File: src/rtl/ysyx_24070016_mem_arb.sv
// ysyx_24070016_mem_arb: shares a single memory port between the IFU (port 0)
// and the LSU (port 1). One transaction in flight at a time; a watchdog aborts
// a transaction that stays in REQ+RSP for TIMEOUT_CYC cycles.
//
// Configuration macro: YSYX_24070016_MEM_ARB_RR_EN
//   defined   -> round-robin arbitration between IFU and LSU
//   undefined -> fixed priority, LSU wins
//
// Ports:
//   clk, rst                     clock, synchronous active-high reset
//   ifu_req_valid/ready, ifu_addr                        fetch request
//   ifu_rsp_valid, ifu_rdata, ifu_rsp_err                fetch response
//   lsu_req_valid/ready, lsu_addr, lsu_wen/wdata/wmask   load/store request
//   lsu_rsp_valid, lsu_rdata, lsu_rsp_err                load/store response
//   mem_req_valid/ready, mem_addr, mem_wen/wdata/wmask   memory request
//   mem_rsp_valid, mem_rdata                             memory response
//   busy                         a transaction is in flight
module ysyx_24070016_mem_arb #(
    parameter int unsigned ADDR_W      = 32,
    parameter int unsigned DATA_W      = 32,
    parameter int unsigned TIMEOUT_CYC = 255
) (
    input  logic                clk,
    input  logic                rst,
    input  logic                ifu_req_valid,
    output logic                ifu_req_ready,
    input  logic [ADDR_W-1:0]   ifu_addr,
    output logic                ifu_rsp_valid,
    output logic [DATA_W-1:0]   ifu_rdata,
    output logic                ifu_rsp_err,
    input  logic                lsu_req_valid,
    output logic                lsu_req_ready,
    input  logic [ADDR_W-1:0]   lsu_addr,
    input  logic                lsu_wen,
    input  logic [DATA_W-1:0]   lsu_wdata,
    input  logic [DATA_W/8-1:0] lsu_wmask,
    output logic                lsu_rsp_valid,
    output logic [DATA_W-1:0]   lsu_rdata,
    output logic                lsu_rsp_err,
    output logic                mem_req_valid,
    input  logic                mem_req_ready,
    output logic [ADDR_W-1:0]   mem_addr,
    output logic                mem_wen,
    output logic [DATA_W-1:0]   mem_wdata,
    output logic [DATA_W/8-1:0] mem_wmask,
    input  logic                mem_rsp_valid,
    input  logic [DATA_W-1:0]   mem_rdata,
    output logic                busy
);

    localparam int unsigned MASK_W = DATA_W / 8;
    localparam int unsigned CNT_W  = (TIMEOUT_CYC > 1) ? $clog2(TIMEOUT_CYC + 1) : 1;
    localparam logic        OWN_IFU = 1'b0;
    localparam logic        OWN_LSU = 1'b1;

    typedef enum logic [1:0] {
        IDLE = 2'd0,
        REQ  = 2'd1,
        RSP  = 2'd2
    } state_t;

    state_t           state;
    logic             owner;
    logic [CNT_W-1:0] tmo_cnt;
    logic             grant_lsu;
    logic             grant_ifu;
    logic             accept;
    logic             tmo_hit;

`ifdef YSYX_24070016_MEM_ARB_RR_EN
    logic             last_grant;
`endif

    // Arbitration: LSU wins a contested cycle unless round-robin says it had the last grant
    always_comb begin
        grant_lsu = 1'b0;
        grant_ifu = 1'b0;
`ifdef YSYX_24070016_MEM_ARB_RR_EN
        grant_lsu = lsu_req_valid && (!ifu_req_valid || (last_grant == OWN_IFU));
`else
        grant_lsu = lsu_req_valid;
`endif
        grant_ifu = ifu_req_valid && !grant_lsu;
    end

    // Ready is gated by reset so every output reads 0 while rst is held
    assign accept        = (state == IDLE) && (ifu_req_valid || lsu_req_valid);
    assign ifu_req_ready = !rst && (state == IDLE) && grant_ifu;
    assign lsu_req_ready = !rst && (state == IDLE) && grant_lsu;

    assign mem_req_valid = (state == REQ);
    assign busy          = (state != IDLE);
    assign tmo_hit       = (TIMEOUT_CYC != 0) && (tmo_cnt == CNT_W'(TIMEOUT_CYC));

    // Transaction FSM with registered responses and latched request payload
    always_ff @(posedge clk) begin
        if (rst) begin
            state         <= IDLE;
            owner         <= OWN_IFU;
            tmo_cnt       <= '0;
            mem_addr      <= '0;
            mem_wen       <= 1'b0;
            mem_wdata     <= '0;
            mem_wmask     <= '0;
            ifu_rsp_valid <= 1'b0;
            ifu_rsp_err   <= 1'b0;
            ifu_rdata     <= '0;
            lsu_rsp_valid <= 1'b0;
            lsu_rsp_err   <= 1'b0;
            lsu_rdata     <= '0;
`ifdef YSYX_24070016_MEM_ARB_RR_EN
            last_grant    <= OWN_IFU;
`endif
        end else begin
            ifu_rsp_valid <= 1'b0;
            ifu_rsp_err   <= 1'b0;
            lsu_rsp_valid <= 1'b0;
            lsu_rsp_err   <= 1'b0;
            case (state)
                IDLE: begin
                    tmo_cnt <= '0;
                    if (accept) begin
                        owner     <= grant_lsu ? OWN_LSU : OWN_IFU;
                        mem_addr  <= grant_lsu ? lsu_addr : ifu_addr;
                        mem_wen   <= grant_lsu && lsu_wen;
                        mem_wdata <= grant_lsu ? lsu_wdata : '0;
                        mem_wmask <= grant_lsu ? lsu_wmask : MASK_W'(0);
                        state     <= REQ;
`ifdef YSYX_24070016_MEM_ARB_RR_EN
                        last_grant <= grant_lsu ? OWN_LSU : OWN_IFU;
`endif
                    end
                end
                REQ: begin
                    tmo_cnt <= tmo_cnt + CNT_W'(1);
                    if (tmo_hit) begin
                        // Abort: error response with zero data to the owner
                        state   <= IDLE;
                        tmo_cnt <= '0;
                        if (owner == OWN_LSU) begin
                            lsu_rsp_valid <= 1'b1;
                            lsu_rsp_err   <= 1'b1;
                            lsu_rdata     <= '0;
                        end else begin
                            ifu_rsp_valid <= 1'b1;
                            ifu_rsp_err   <= 1'b1;
                            ifu_rdata     <= '0;
                        end
                    end else if (mem_req_ready) begin
                        state <= RSP;
                    end
                end
                RSP: begin
                    tmo_cnt <= tmo_cnt + CNT_W'(1);
                    // A response in the same cycle as the timeout takes precedence
                    if (mem_rsp_valid) begin
                        state   <= IDLE;
                        tmo_cnt <= '0;
                        if (owner == OWN_LSU) begin
                            lsu_rsp_valid <= 1'b1;
                            lsu_rdata     <= mem_rdata;
                        end else begin
                            ifu_rsp_valid <= 1'b1;
                            ifu_rdata     <= mem_rdata;
                        end
                    end else if (tmo_hit) begin
                        state   <= IDLE;
                        tmo_cnt <= '0;
                        if (owner == OWN_LSU) begin
                            lsu_rsp_valid <= 1'b1;
                            lsu_rsp_err   <= 1'b1;
                            lsu_rdata     <= '0;
                        end else begin
                            ifu_rsp_valid <= 1'b1;
                            ifu_rsp_err   <= 1'b1;
                            ifu_rdata     <= '0;
                        end
                    end
                end
                default: begin
                    state   <= IDLE;
                    tmo_cnt <= '0;
                end
            endcase
        end
    end

endmodule
File: config.mk
export PLATFORM = ihp-sg13g2
export DESIGN_NAME = ysyx_24070016_mem_arb
export DESIGN_NICKNAME = d
export VERILOG_FILES = /design/src/rtl/ysyx_24070016_mem_arb.sv
export SDC_FILE = /design/constraint.sdc
export NUM_CORES = 1
export LEC_CHECK = 0
export CAP_MARGIN = 15
export CORE_MARGIN = 24
export CORE_UTILIZATION = 40
export DETAILED_ROUTE_END_ITERATION = 16
export DONT_BUFFER_PORTS = 1
export GPL_ROUTABILITY_DRIVEN = 0
export PLACE_DENSITY = 0.7
export REMOVE_ABC_BUFFERS = 1
export SYNTH_ARGS = -nofsm -noshare
export SYNTH_HDL_FRONTEND = slang
export SYNTH_SLANG_ARGS = --single-unit
File: constraint.sdc
create_clock -name clk -period 1 [get_ports clk]
set_input_delay 0.15 -clock clk [delete_from_list [all_inputs] [get_ports clk]]
set_output_delay 0.15 -clock clk [all_outputs]
set_load 0.1 [all_outputs]
Word-level counts from Yosys, hierarchy flattened:

Cells that the tools add are included.

* word-level logic and storage cells: 73
* register bits after elaboration: 148
* output and inout port bits: 141

* add/sub/neg operators: 1
* reduce and logical (&&, ||, !) cells: 16
* eq/ne operators: 8
* multiplexer cells: 35

Operators with widths (number)
* $mux W32: 10
* $pmux W32 S2: 2
* $mux W8: 2
* $pmux W8 S2: 1
* $mux W2: 5
* $mux W1: 9
* $ne A3 B3 Y1 const B: 3
* $add A8 B1 Y8 const B: 1
* $eq A8 B8 Y1 const B: 1
* $pmux W1 S2: 4
* $logic_and A1 B1 Y1: 6
* $pmux W2 S3: 1
* $reduce_and A2 Y1: 3
* $mux W4: 1
* $reduce_bool A2 Y1: 2
* $ne A3 B1 Y1 const B: 1
* $reduce_and A3 Y1: 1
* $eq A2 B1 Y1 const B: 1
* $eq A2 B2 Y1 const B: 1
* $logic_not A1 Y1: 2
* $logic_not A2 Y1: 1
* $ne A2 B2 Y1 const B: 1
* $logic_or A1 B1 Y1: 1

Logic depth before layout (Yosys ltp):

Gate-level depths: netlist of run 1.

* depth in word-level cells: 4
* mapped depth: 8

Least setup slack after synthesis of run 1:

OpenSTA, ideal clock, no wires.

* path kind: reg2out
* start point: register state[0]
* end point: output ifu_req_ready
* path buffers: 1
* cell stages (with the launch flop): 5
* data arrival time: 2036 ps
* slack: -1186 ps
* cells stage by stage: dfrbpq_1 > buf_1 > nor2_1 > inv_1 > nor4_1

* cells in the longest elaborated chain, start to end: 3

Ends and longest elaborated chain
* start, declared: line 62 `state_t state;`
* start signal, assigned: line 98 `state <= IDLE;`
* start signal, assigned: line 128 `state <= REQ;`
* start signal, assigned: line 138 `state <= IDLE;`
* $logic_not A2 Y1: line 88 `assign ifu_req_ready = !rst && (state == IDLE) && grant_ifu;`
* $logic_and A1 B1 Y1 (2 in a row): line 88
* end, declared: line 26 `output logic ifu_req_ready,`

Every way passes these cells.

Final worst setup path of run 1:

Same ends and word-level chain as after synthesis.

==> run summary, run 1 <==
Register bit total from synthesis: 148
Leakage Power: 823.9 nW
Top cell type's share of synthesized area: 60.85%
CTS Buffer Depth: 3
First-pass GRT wire length: 48190 um
Ys flop type: dfrbpq_1
Post-layout power: 0.01786 W
Top post-synthesis cells by area: dfrbpq_1 (61%), nand2_1 (6.6%), o21ai_1 (5.5%)
Worst EP arrival: 1020 ps
Die Area: 0.04866 sq mm
Most common cell in the netlist: dfrbpq_1
Minimum clock period: 1166 ps
Slew @ Worst Pin: 237.0 ps
Multi-input gate area: 0.004046 sq mm
CTS Buf Count: 49
Initial antenna violation count: 0
Worst Skew: 5.389 ps
Setup TNS: -6028 ps
Syn. warnings: 1
HPWL after DPL: 23090 um
Req. time, crit path: 850 ps
Syn Std Cell Area: 0.01192 sq mm
Die Height: 220.6 um
Site row count: 45
Area grow syn2layout: 62.95%
Fin. max-slew vios: 0
Seq/Total Area, Yosys: 60.85%
CTS Root Cell: buf_8
Max_cap viols: 0
Layout cell share with drive strength beyond 1: 23.01%
Filler cell count: 1292
WL final: 35040 um
Syn Area/Cell: 18.03 sq um
DR vias/cell: 5.183
Number of remaining DRC errors: 0
CTS Sinks: 148
Inserted tap cell count: 0
Post-synth top area cell: dfrbpq_1
Starting density of the core: 40.65%
IO buf count: 0
CP Class: flop to output port
Worst setup margin: -165.5 ps
First-pass detailed-route iteration total: 4
Hold Path Class: primary input to flop
Ant. Diodes: 0
Critical path launch point type: flop
Gr ovfl total: 0
Synth unique cells: 28
RSZ-0062 raised after global routing: yes
Largest net degree at the start of global routing: 36
Remaining antenna violation count after routing: 0
Final setup viols: 90
Io pins: 280
Crit. End Element: output port
CTS H-tree depth: 5
Slew headroom: 90.55%
Die W: 220.6 um
Worst VDD drop: 0.01311 V
Failing checks: max-fanout violations, negative setup slack
Crit share post-route: 116.6%
FF+latch area: 0.007254 sq mm
Layout Nets: 1307
PwrDens: 919.7 mW/mm^2
Crit Path Max Fanout: 2
Cells after Synth: 661
Core Box Area: 0.02931 sq mm
Max-fanout violation count: 1
CTS tree: done
Skew-Pair Late Insertion Delay: 370 ps
Clock Pin Slew Worst Setup and Hold Paths: 30 ps
Status: finished with violations
Via count: 6106
Top post-synthesis cells by count: dfrbpq_1 (148), nand2_1 (108), nor2_1 (77)
Final Hold Fails: 0
Number of DRC markers in iteration 0: 356
WL/cell: 29.74 um
Max Fclk: 858.0 MHz
Total GRT Usage: 8.909%
Vias in the first global route: 6305
cell usage in the layout, fill, tap and decap left out, types with 52 or more instances in the layout:
cell,count
tiehi,148
dfrbpq_1,146
dlygate4sd3_1,111
buf_2,102
o21ai_1,72
buf_4,53
inv_1,52
buf_8,70
nand2_1,107
nor2_1,73
stage by stage:
step           hold WS [ps]  setup slack, ps  util [%]  instance area, sq um  cells
3_3_place_gp          231.7           -51.30     50.48                 14800    982
2_1_floorplan         208.1            -1158         -                 12560    762
3_5_place_dp          231.3           -79.85     50.48                 14800    982
6_report              26.45           -165.5     66.24                 19420   1178
4_1_cts               1.151           -232.5     63.89                 18730   1171
5_1_grt               14.66           -240.9     66.24                 19420   1178
repair_timing:
item,CTS,global route
endpoints found under the hold margin,137,1
gates resized for setup,57,95
endpoints found under the setup margin,95,198
hold buffers,110,1
setup buffers,19,4
cloned,0,0
pin swaps,53,13
area by class of cell:
| class | count | share of cell area, % |
|---|---|---|
| inverter | 43 | 1.327 |
| timing repair buffer | 355 | 26.86 |
| clock inverter | 12 | 0.3364 |
| tie | 148 | 5.532 |
| multi-input combinational | 423 | 20.84 |
| sequential | 148 | 37.36 |
| clock buffer | 49 | 7.747 |
worst paths after layout:
check | from | end | slack [ps] | cells past startpoint
setup / recovery | state[0] | ifu_req_ready | -170 | 4
hold / removal | lsu_addr[2] | mem_addr[2] | 30 | 3
setup reg to reg | state[0] | lsu_rdata[1] | -130 | 8
hold reg to reg | mem_wdata[18] | mem_wdata[18] | 280 | 2
routing by layer:
metal   wire length, um  track usage, %  vias to the layer above  part of all wire [%]
Metal5               14               0                        -                 0.040
Metal4             1195          0.4187                        2                   3.4
Metal3            14050           12.91                      153                    40
Metal2            19780           23.53                     2803                    56
Metal1                -               -                     3148                     -
flip-flops by register name, indices dropped and copies added (netlist names):
| register | cells |
|---|---|
| mem_addr | 32 |
| mem_wdata | 32 |
| mem_wmask | 4 |
| state | 2 |
| lsu_rdata | 32 |
| ifu_rsp_valid | 1 |
| lsu_rsp_valid | 1 |
| mem_wen | 1 |
| lsu_rsp_err | 1 |
| ifu_rsp_err | 1 |
| owner | 1 |
| tmo_cnt | 8 |
| ifu_rdata | 32 |
kinds of logic after synthesis:
| logic type | synth area share (%) |
|---|---|
| AND/OR/NAND/NOR | 18.17 |
| buffers and inverters | 5.543 |
| XOR/XNOR | 0.9746 |
| flip-flops | 60.85 |
| AO/OA/AOI/OAI | 9.532 |
| multiplexers | 4.873 |
| other | 0.06091 |
worst max-delay path, cell delays in order (launching register included):
cell,delay (ps)
dfrbpq_2,190
nor2_2,100
inv_4,40
nor4_2,160
buf_8,150
report_power, final:
group / internal, W / switching (W)
clock network: 0.00477 / 0.00208
registers: 0.00837 / 0.000105
logic: 0.000935 / 0.00159
total: 0.0141 / 0.00377
Note: power is estimated with default switching activity, not from simulation.
==> run 2, diff against run 1 <==
--- a/config.mk
+++ b/config.mk
@@ -11,7 +11,7 @@
 export DETAILED_ROUTE_END_ITERATION = 16
 export DONT_BUFFER_PORTS = 1
 export GPL_ROUTABILITY_DRIVEN = 0
-export PLACE_DENSITY = 0.7
+export PLACE_DENSITY = 0.68
 export REMOVE_ABC_BUFFERS = 1
 export SYNTH_ARGS = -nofsm -noshare
 export SYNTH_HDL_FRONTEND = slang
==> constraint.sdc (replaced) <==
create_clock -name clk -period 1.5 [get_ports clk]
set_input_delay 0.225 -clock clk [delete_from_list [all_inputs] [get_ports clk]]
set_output_delay 0.225 -clock clk [all_outputs]
set_load 0.1 [all_outputs]
==> run summary, run 2 (same netlist as run 1, synthesis figures left out) <==
Crit Path Max Fanout: 8 (+6)
CTS Buffer Depth: 3 (unchanged)
Worst hold margin: 22.19 ps (-4.263 ps)
Number of remaining DRC errors: 0 (unchanged)
Max Fclk: 731.7 MHz
Layout Nets: 1159 (-11%)
Final Hold Fails: 0 (unchanged)
Slew @ Worst Pin: 486.3 ps (+249.4 ps)
Final setup viols: 0 (-100%)
DR vias/cell: 5.209 (+0.49%)
Fin area: 0.01639 sq mm (-16%)
Failing checks: max-fanout violations
Total GRT Usage: 8.068% (-0.84 points)
Reported net switching power: 0.002426 W (-36%)
Share of power burned in registers: 51.3% (+3.8 points)
Slowest-stage cell, CP: buf_1
Logic pwr share: 8.9% (-5.3 points)
P_int: 0.009067 W (-36%)
Max_cap viols: 0 (unchanged)
Critical path launch point type: flop
Sw frac: 21.11% (-0.029 points)
Area grow syn2layout: 37.60%
DP Area: 0.01359 sq mm (-8.2%)
Worst EP arrival: 1140 ps (+120 ps)
Vias in the first global route: 5672 (-10%)
First-pass detailed-route iteration total: 4 (unchanged)
Req. time, crit path: 1270 ps (+420 ps)
CTS Sinks: 148 (unchanged)
Via count: 5365 (-12%)
Starting density of the core: 40.65% (unchanged)
Die Height: 220.6 um (unchanged)
Slew headroom: 80.60% (-9.9 points)
FF+latch area: 0.007250 sq mm (about the same)
Core Box Area: 0.02931 sq mm (unchanged)
IO buf count: 0 (unchanged)
Multi-input gate area: 0.004001 sq mm (-1.1%)
HPWL after DPL: 22900 um (-0.85%)
Site row count: 45 (unchanged)
CTS Buf Count: 49 (unchanged)
Ant. Diodes: 0 (unchanged)
WL/cell: 29.06 um (-2.3%)
Filler cell count: 1533 (+19%)
Post-layout power: 0.01149 W (-36%)
Clock Pin Slew Worst Setup and Hold Paths: 30 ps (about the same)
Buffer and inverter count on the worst path: 2 (unchanged)
Skew-Pair Late Insertion Delay: 370 ps (about the same)
CP cell instances: nor2_2, inv_1, buf_1
Number of DRC markers in iteration 0: 202 (-43%)
First-pass GRT wire length: 43370 um (-10%)
Fin. max-slew vios: 0 (unchanged)
Max incr delay on CP: 350 ps (+160 ps)
Worst VDD drop: 0.007380 V (-44%)
Layout cell share with drive strength beyond 1: 7.573% (-15 points)
Largest net degree at the start of global routing: 36 (unchanged)
Critical path's top delay family: buffers and inverters
Placed Instances: 889 (-9.5%)
Hold Path Class: primary input to flop
Io pins: 280 (unchanged)
Clock share of power: 39.8% (+1.4 points)
Worst R2R Setup Slack: 140 ps (+270 ps)
Commonest cells after routing, fill and taps aside: dfrbpq_1 (148), tiehi (148), buf_1 (110), nand2_1 (108), nor2_1 (76)
CTS H-tree depth: 5 (unchanged)
Leakage Power: 928.5 nW (+13%)
Initial antenna violation count: 0 (unchanged)
CP Class: flop to output port
Finished Layout Cells: 1030 (-13%)
Gr ovfl total: 0 (unchanged)
Worst Skew: 7.571 ps (+2.182 ps)
WL final: 29930 um (-15%)
Inserted tap cell count: 0 (unchanged)
Minimum clock period: 1367 ps
Max-fanout violation count: 1 (unchanged)
RSZ-0062 raised after global routing: no
Status: finished with violations
Remaining antenna violation count after routing: 0 (unchanged)
Crit. End Element: output port
CTS tree: done
Die Area: 0.04866 sq mm (unchanged)
Die W: 220.6 um (unchanged)
Crit share post-route: 91.11%
CTS Root Cell: buf_8
PwrDens: 701.0 mW/mm^2 (-24%)
## run 2: final timing paths
path / cells after the start / end / from
max: 3 / busy / state[0]
min: 2 / lsu_rdata[9] / mem_rdata[9]
max reg2reg: 5 / lsu_rdata[8] / tmo_cnt[0]
min reg2reg: 2 / ifu_rdata[30] / ifu_rdata[30]
## run 2: timing repair
| item | CTS | global route |
|---|---|---|
| endpoints found under the setup margin | 0 | 3 |
| hold buffers | 72 | 0 |
| setup buffers | 0 | 2 |
| hold endpoints to repair | 134 | 0 |
| resized for setup | 0 | 1 |
## run 2: final cells by class
type | instances | area share [%]
Clock inverter | 12 | 0.3984
Clock buffer | 49 | 9.174
Sequential cell | 148 | 44.22
Tie cell | 148 | 6.552
Timing Repair Buffer | 207 | 13.82
Multi-Input combinational cell | 423 | 24.40
Inverter | 43 | 1.428
## run 2: per-stage QoR
step	util [%]	setup slack [ps]	setup TNS, ps
2_1_floorplan	-	-732.8	-6365
3_3_place_gp	46.36	183.0	0
3_5_place_dp	46.36	137.1	0
4_1_cts	55.72	13.43	0
5_1_grt	55.93	17.78	0
6_report	55.93	133.4	0
## run 2: routing by layer
metal	global-route usage (%)	wire length [um]	vias up
Metal5	0	0	-
Metal4	0	490	0
Metal3	12.40	12910	92
Metal2	20.78	16540	2431
Metal1	-	-	2842
## run 2: power groups by stage
stage	Sequential, W	Clock [W]	Combinational, W
floorplan	0.00628	0	0.000319
global placement	0.00594	0	0.000870
detailed placement	0.00594	0	0.000876
CTS	0.00590	0.00464	0.00102
global route	0.00591	0.00482	0.00110
finish	0.00590	0.00457	0.00102
==> run 3, diff against run 2 <==
==> constraint.sdc (replaced) <==
create_clock -name clk -period 1.8 [get_ports clk]
set_input_delay 0.27 -clock clk [delete_from_list [all_inputs] [get_ports clk]]
set_output_delay 0.27 -clock clk [all_outputs]
set_load 0.1 [all_outputs]
==> run summary, run 3 (same netlist as run 1, synthesis figures left out) <==
Hold buffer count at cts: 36 (-50%)
Worst EP arrival: 1280 ps (+140 ps)
Layout cell share with drive strength beyond 1: 5.920% (-1.7 points)
Initial antenna violation count: 0 (unchanged)
Die W: 220.6 um (unchanged)
Starting density of the core: 40.65% (unchanged)
Worst Skew: 7.270 ps (-0.3010 ps)
Slowest-stage cell, CP: buf_1
Number of remaining DRC errors: 0 (unchanged)
Area grow syn2layout: 28.25%
Critical Path Start: state[0]
Hold Path Class: primary input to flop
Placed Instances: 821 (-7.6%)
Io pins: 280 (unchanged)
CTS H-tree depth: 5 (unchanged)
Number of DRC markers in iteration 0: 172 (-15%)
CP Class: flop to output port
Max-fanout violation count: 1 (unchanged)
Skew-Pair Late Insertion Delay: 370 ps (about the same)
Commonest cells after routing, fill and taps aside: dfrbpq_1 (148), tiehi (148), nand2_1 (108), nor2_1 (77), o21ai_1 (72)
First-pass detailed-route iteration total: 4 (unchanged)
RSZ-0062 raised after global routing: no
Crit share post-route: 85.89%
Worst setup margin: 254.0 ps (+120.7 ps)
Vias in the first global route: 5118 (-9.8%)
Via count: 4972 (-7.3%)
Slew headroom: 80.38% (-0.22 points)
Max Fclk: 646.8 MHz
WL final: 28790 um (-3.8%)
Reg2Reg Depth: 5 (unchanged)
CP cell instances: inv_1, nor2_1, buf_1
Leakage Power: 979.0 nW (+5.4%)
Setup bufs post-CTS: 0 (unchanged)
Worst R2R Setup Slack: 400 ps (+260 ps)
IO buf count: 0 (unchanged)
Crit Path Max Fanout: 8 (unchanged)
Gr ovfl total: 0 (unchanged)
Die Area: 0.04866 sq mm (unchanged)
CTS Sinks: 148 (unchanged)
First-pass GRT wire length: 40930 um (-5.6%)
Largest net degree at the start of global routing: 36 (unchanged)
Ant. Diodes: 0 (unchanged)
Clock Pin Slew Worst Setup and Hold Paths: 30 ps (about the same)
Site row count: 45 (unchanged)
Utilization after layout: 52.13% (-3.8 points)
Status: finished with violations
Core Box Area: 0.02931 sq mm (unchanged)
Die Height: 220.6 um (unchanged)
Inserted tap cell count: 0 (unchanged)
DR vias/cell: 5.352 (+2.8%)
WL/cell: 30.99 um (+6.6%)
Failing checks: max-fanout violations
HPWL after DPL: 22280 um (-2.7%)
Max_cap viols: 0 (unchanged)
Crit. End Element: output port
Minimum clock period: 1546 ps
Fin. max-slew vios: 0 (unchanged)
Finished Layout Cells: 929 (-9.8%)
Critical path launch point type: flop
RR Endpoint: lsu_rdata[26]
Req. time, crit path: 1530 ps (+260 ps)
Worst VDD drop: 0.006145 V (-17%)
CTS Buf Count: 49 (unchanged)
PwrDens: 620.1 mW/mm^2 (-12%)
Remaining antenna violation count after routing: 0 (unchanged)
Slew @ Worst Pin: 491.9 ps (+5.517 ps)
Max incr delay on CP: 410 ps (+60 ps)
CTS tree: done
Final Hold Fails: 0 (unchanged)
CTS resizes: 0 (unchanged)
Pre-CTS WS: 368.5 ps (+231.4 ps)
CTS Root Cell: buf_8
Setup TNS: 0 ps (unchanged)
CTS Buffer Depth: 3 (unchanged)
Layout Nets: 1058 (-8.7%)
Total GRT Usage: 7.718% (-0.35 points)
Critical R2R Launch: tmo_cnt[0]
Final setup viols: 0 (unchanged)
Crit path to: mem_req_valid
==> run 3: cell count changes in the layout (fill, tap and decap cells not counted), sizes merged <==
| cell | change |
|---|---|
| buf | -71 |
| dlygate4sd3 | -30 |
==> run 3: metal layers <==
metal / vias to the layer above / wire length (um) / track usage [%]
Metal5: - / 38 / 0
Metal4: 2 / 413 / 0.1456
Metal3: 67 / 12550 / 12.04
Metal2: 2261 / 15790 / 19.50
Metal1: 2642 / - / -
==> run 3: where the power goes <==
| group | total, W | internal (W) | switching (W) |
|---|---|---|---|
| sequential | 0.00524 | 0.00465 | 0.000587 |
| combinational | 0.000433 | 0.000181 | 0.000252 |
| clock | 0.00380 | 0.00265 | 0.00115 |
| total | 0.00947 | 0.00748 | 0.00199 |
==> run 3: cell type report <==
| cell class | count | area, sq um |
|---|---|---|
| Timing Repair Buffer | 106 | 1156 |
| Clock inverter | 12 | 65.32 |
| Inverter | 43 | 234.1 |
| Sequential cell | 148 | 7250 |
| Multi-Input combinational cell | 423 | 3997 |
| Tie cell | 148 | 1074 |
| Fill cell | 1583 | 14030 |
| Clock buffer | 49 | 1504 |
==> run 3: critical path: cells and delay by family, from the launching register on <==
family / cells / cell delay, ps
AND/OR/NAND/NOR: 1 / 140
buffers and inverters: 2 / 520
flip-flops: 1 / 250
==> run 3: per-stage QoR <==
| stage | hold slack, ps | area [sq um] | total power, W |
|---|---|---|---|
| global placement | 296.9 | 12990 | 0.005631 |
| detailed placement | 304.9 | 12990 | 0.005639 |
| finish | 15.81 | 15280 | 0.009475 |
| floorplan | 280.9 | 12560 | 0.005495 |
| global route | 1.265 | 15280 | 0.009783 |
| CTS | 1.354 | 15150 | 0.009535 |
==> run 3: how the worst min path moves through the flow <==
stage / start / cells past startpoint / end / slack, ps
5_1_grt: lsu_wdata[20] / 2 / mem_wdata[20] / 1
3_3_place_gp: tmo_cnt[0] / 1 / tmo_cnt[0] / 300
3_5_place_dp: tmo_cnt[0] / 1 / tmo_cnt[0] / 300
6_report: lsu_wdata[20] / 2 / mem_wdata[20] / 20
2_1_floorplan: tmo_cnt[0] / 1 / tmo_cnt[0] / 280
4_1_cts: lsu_wdata[12] / 2 / mem_wdata[12] / 1
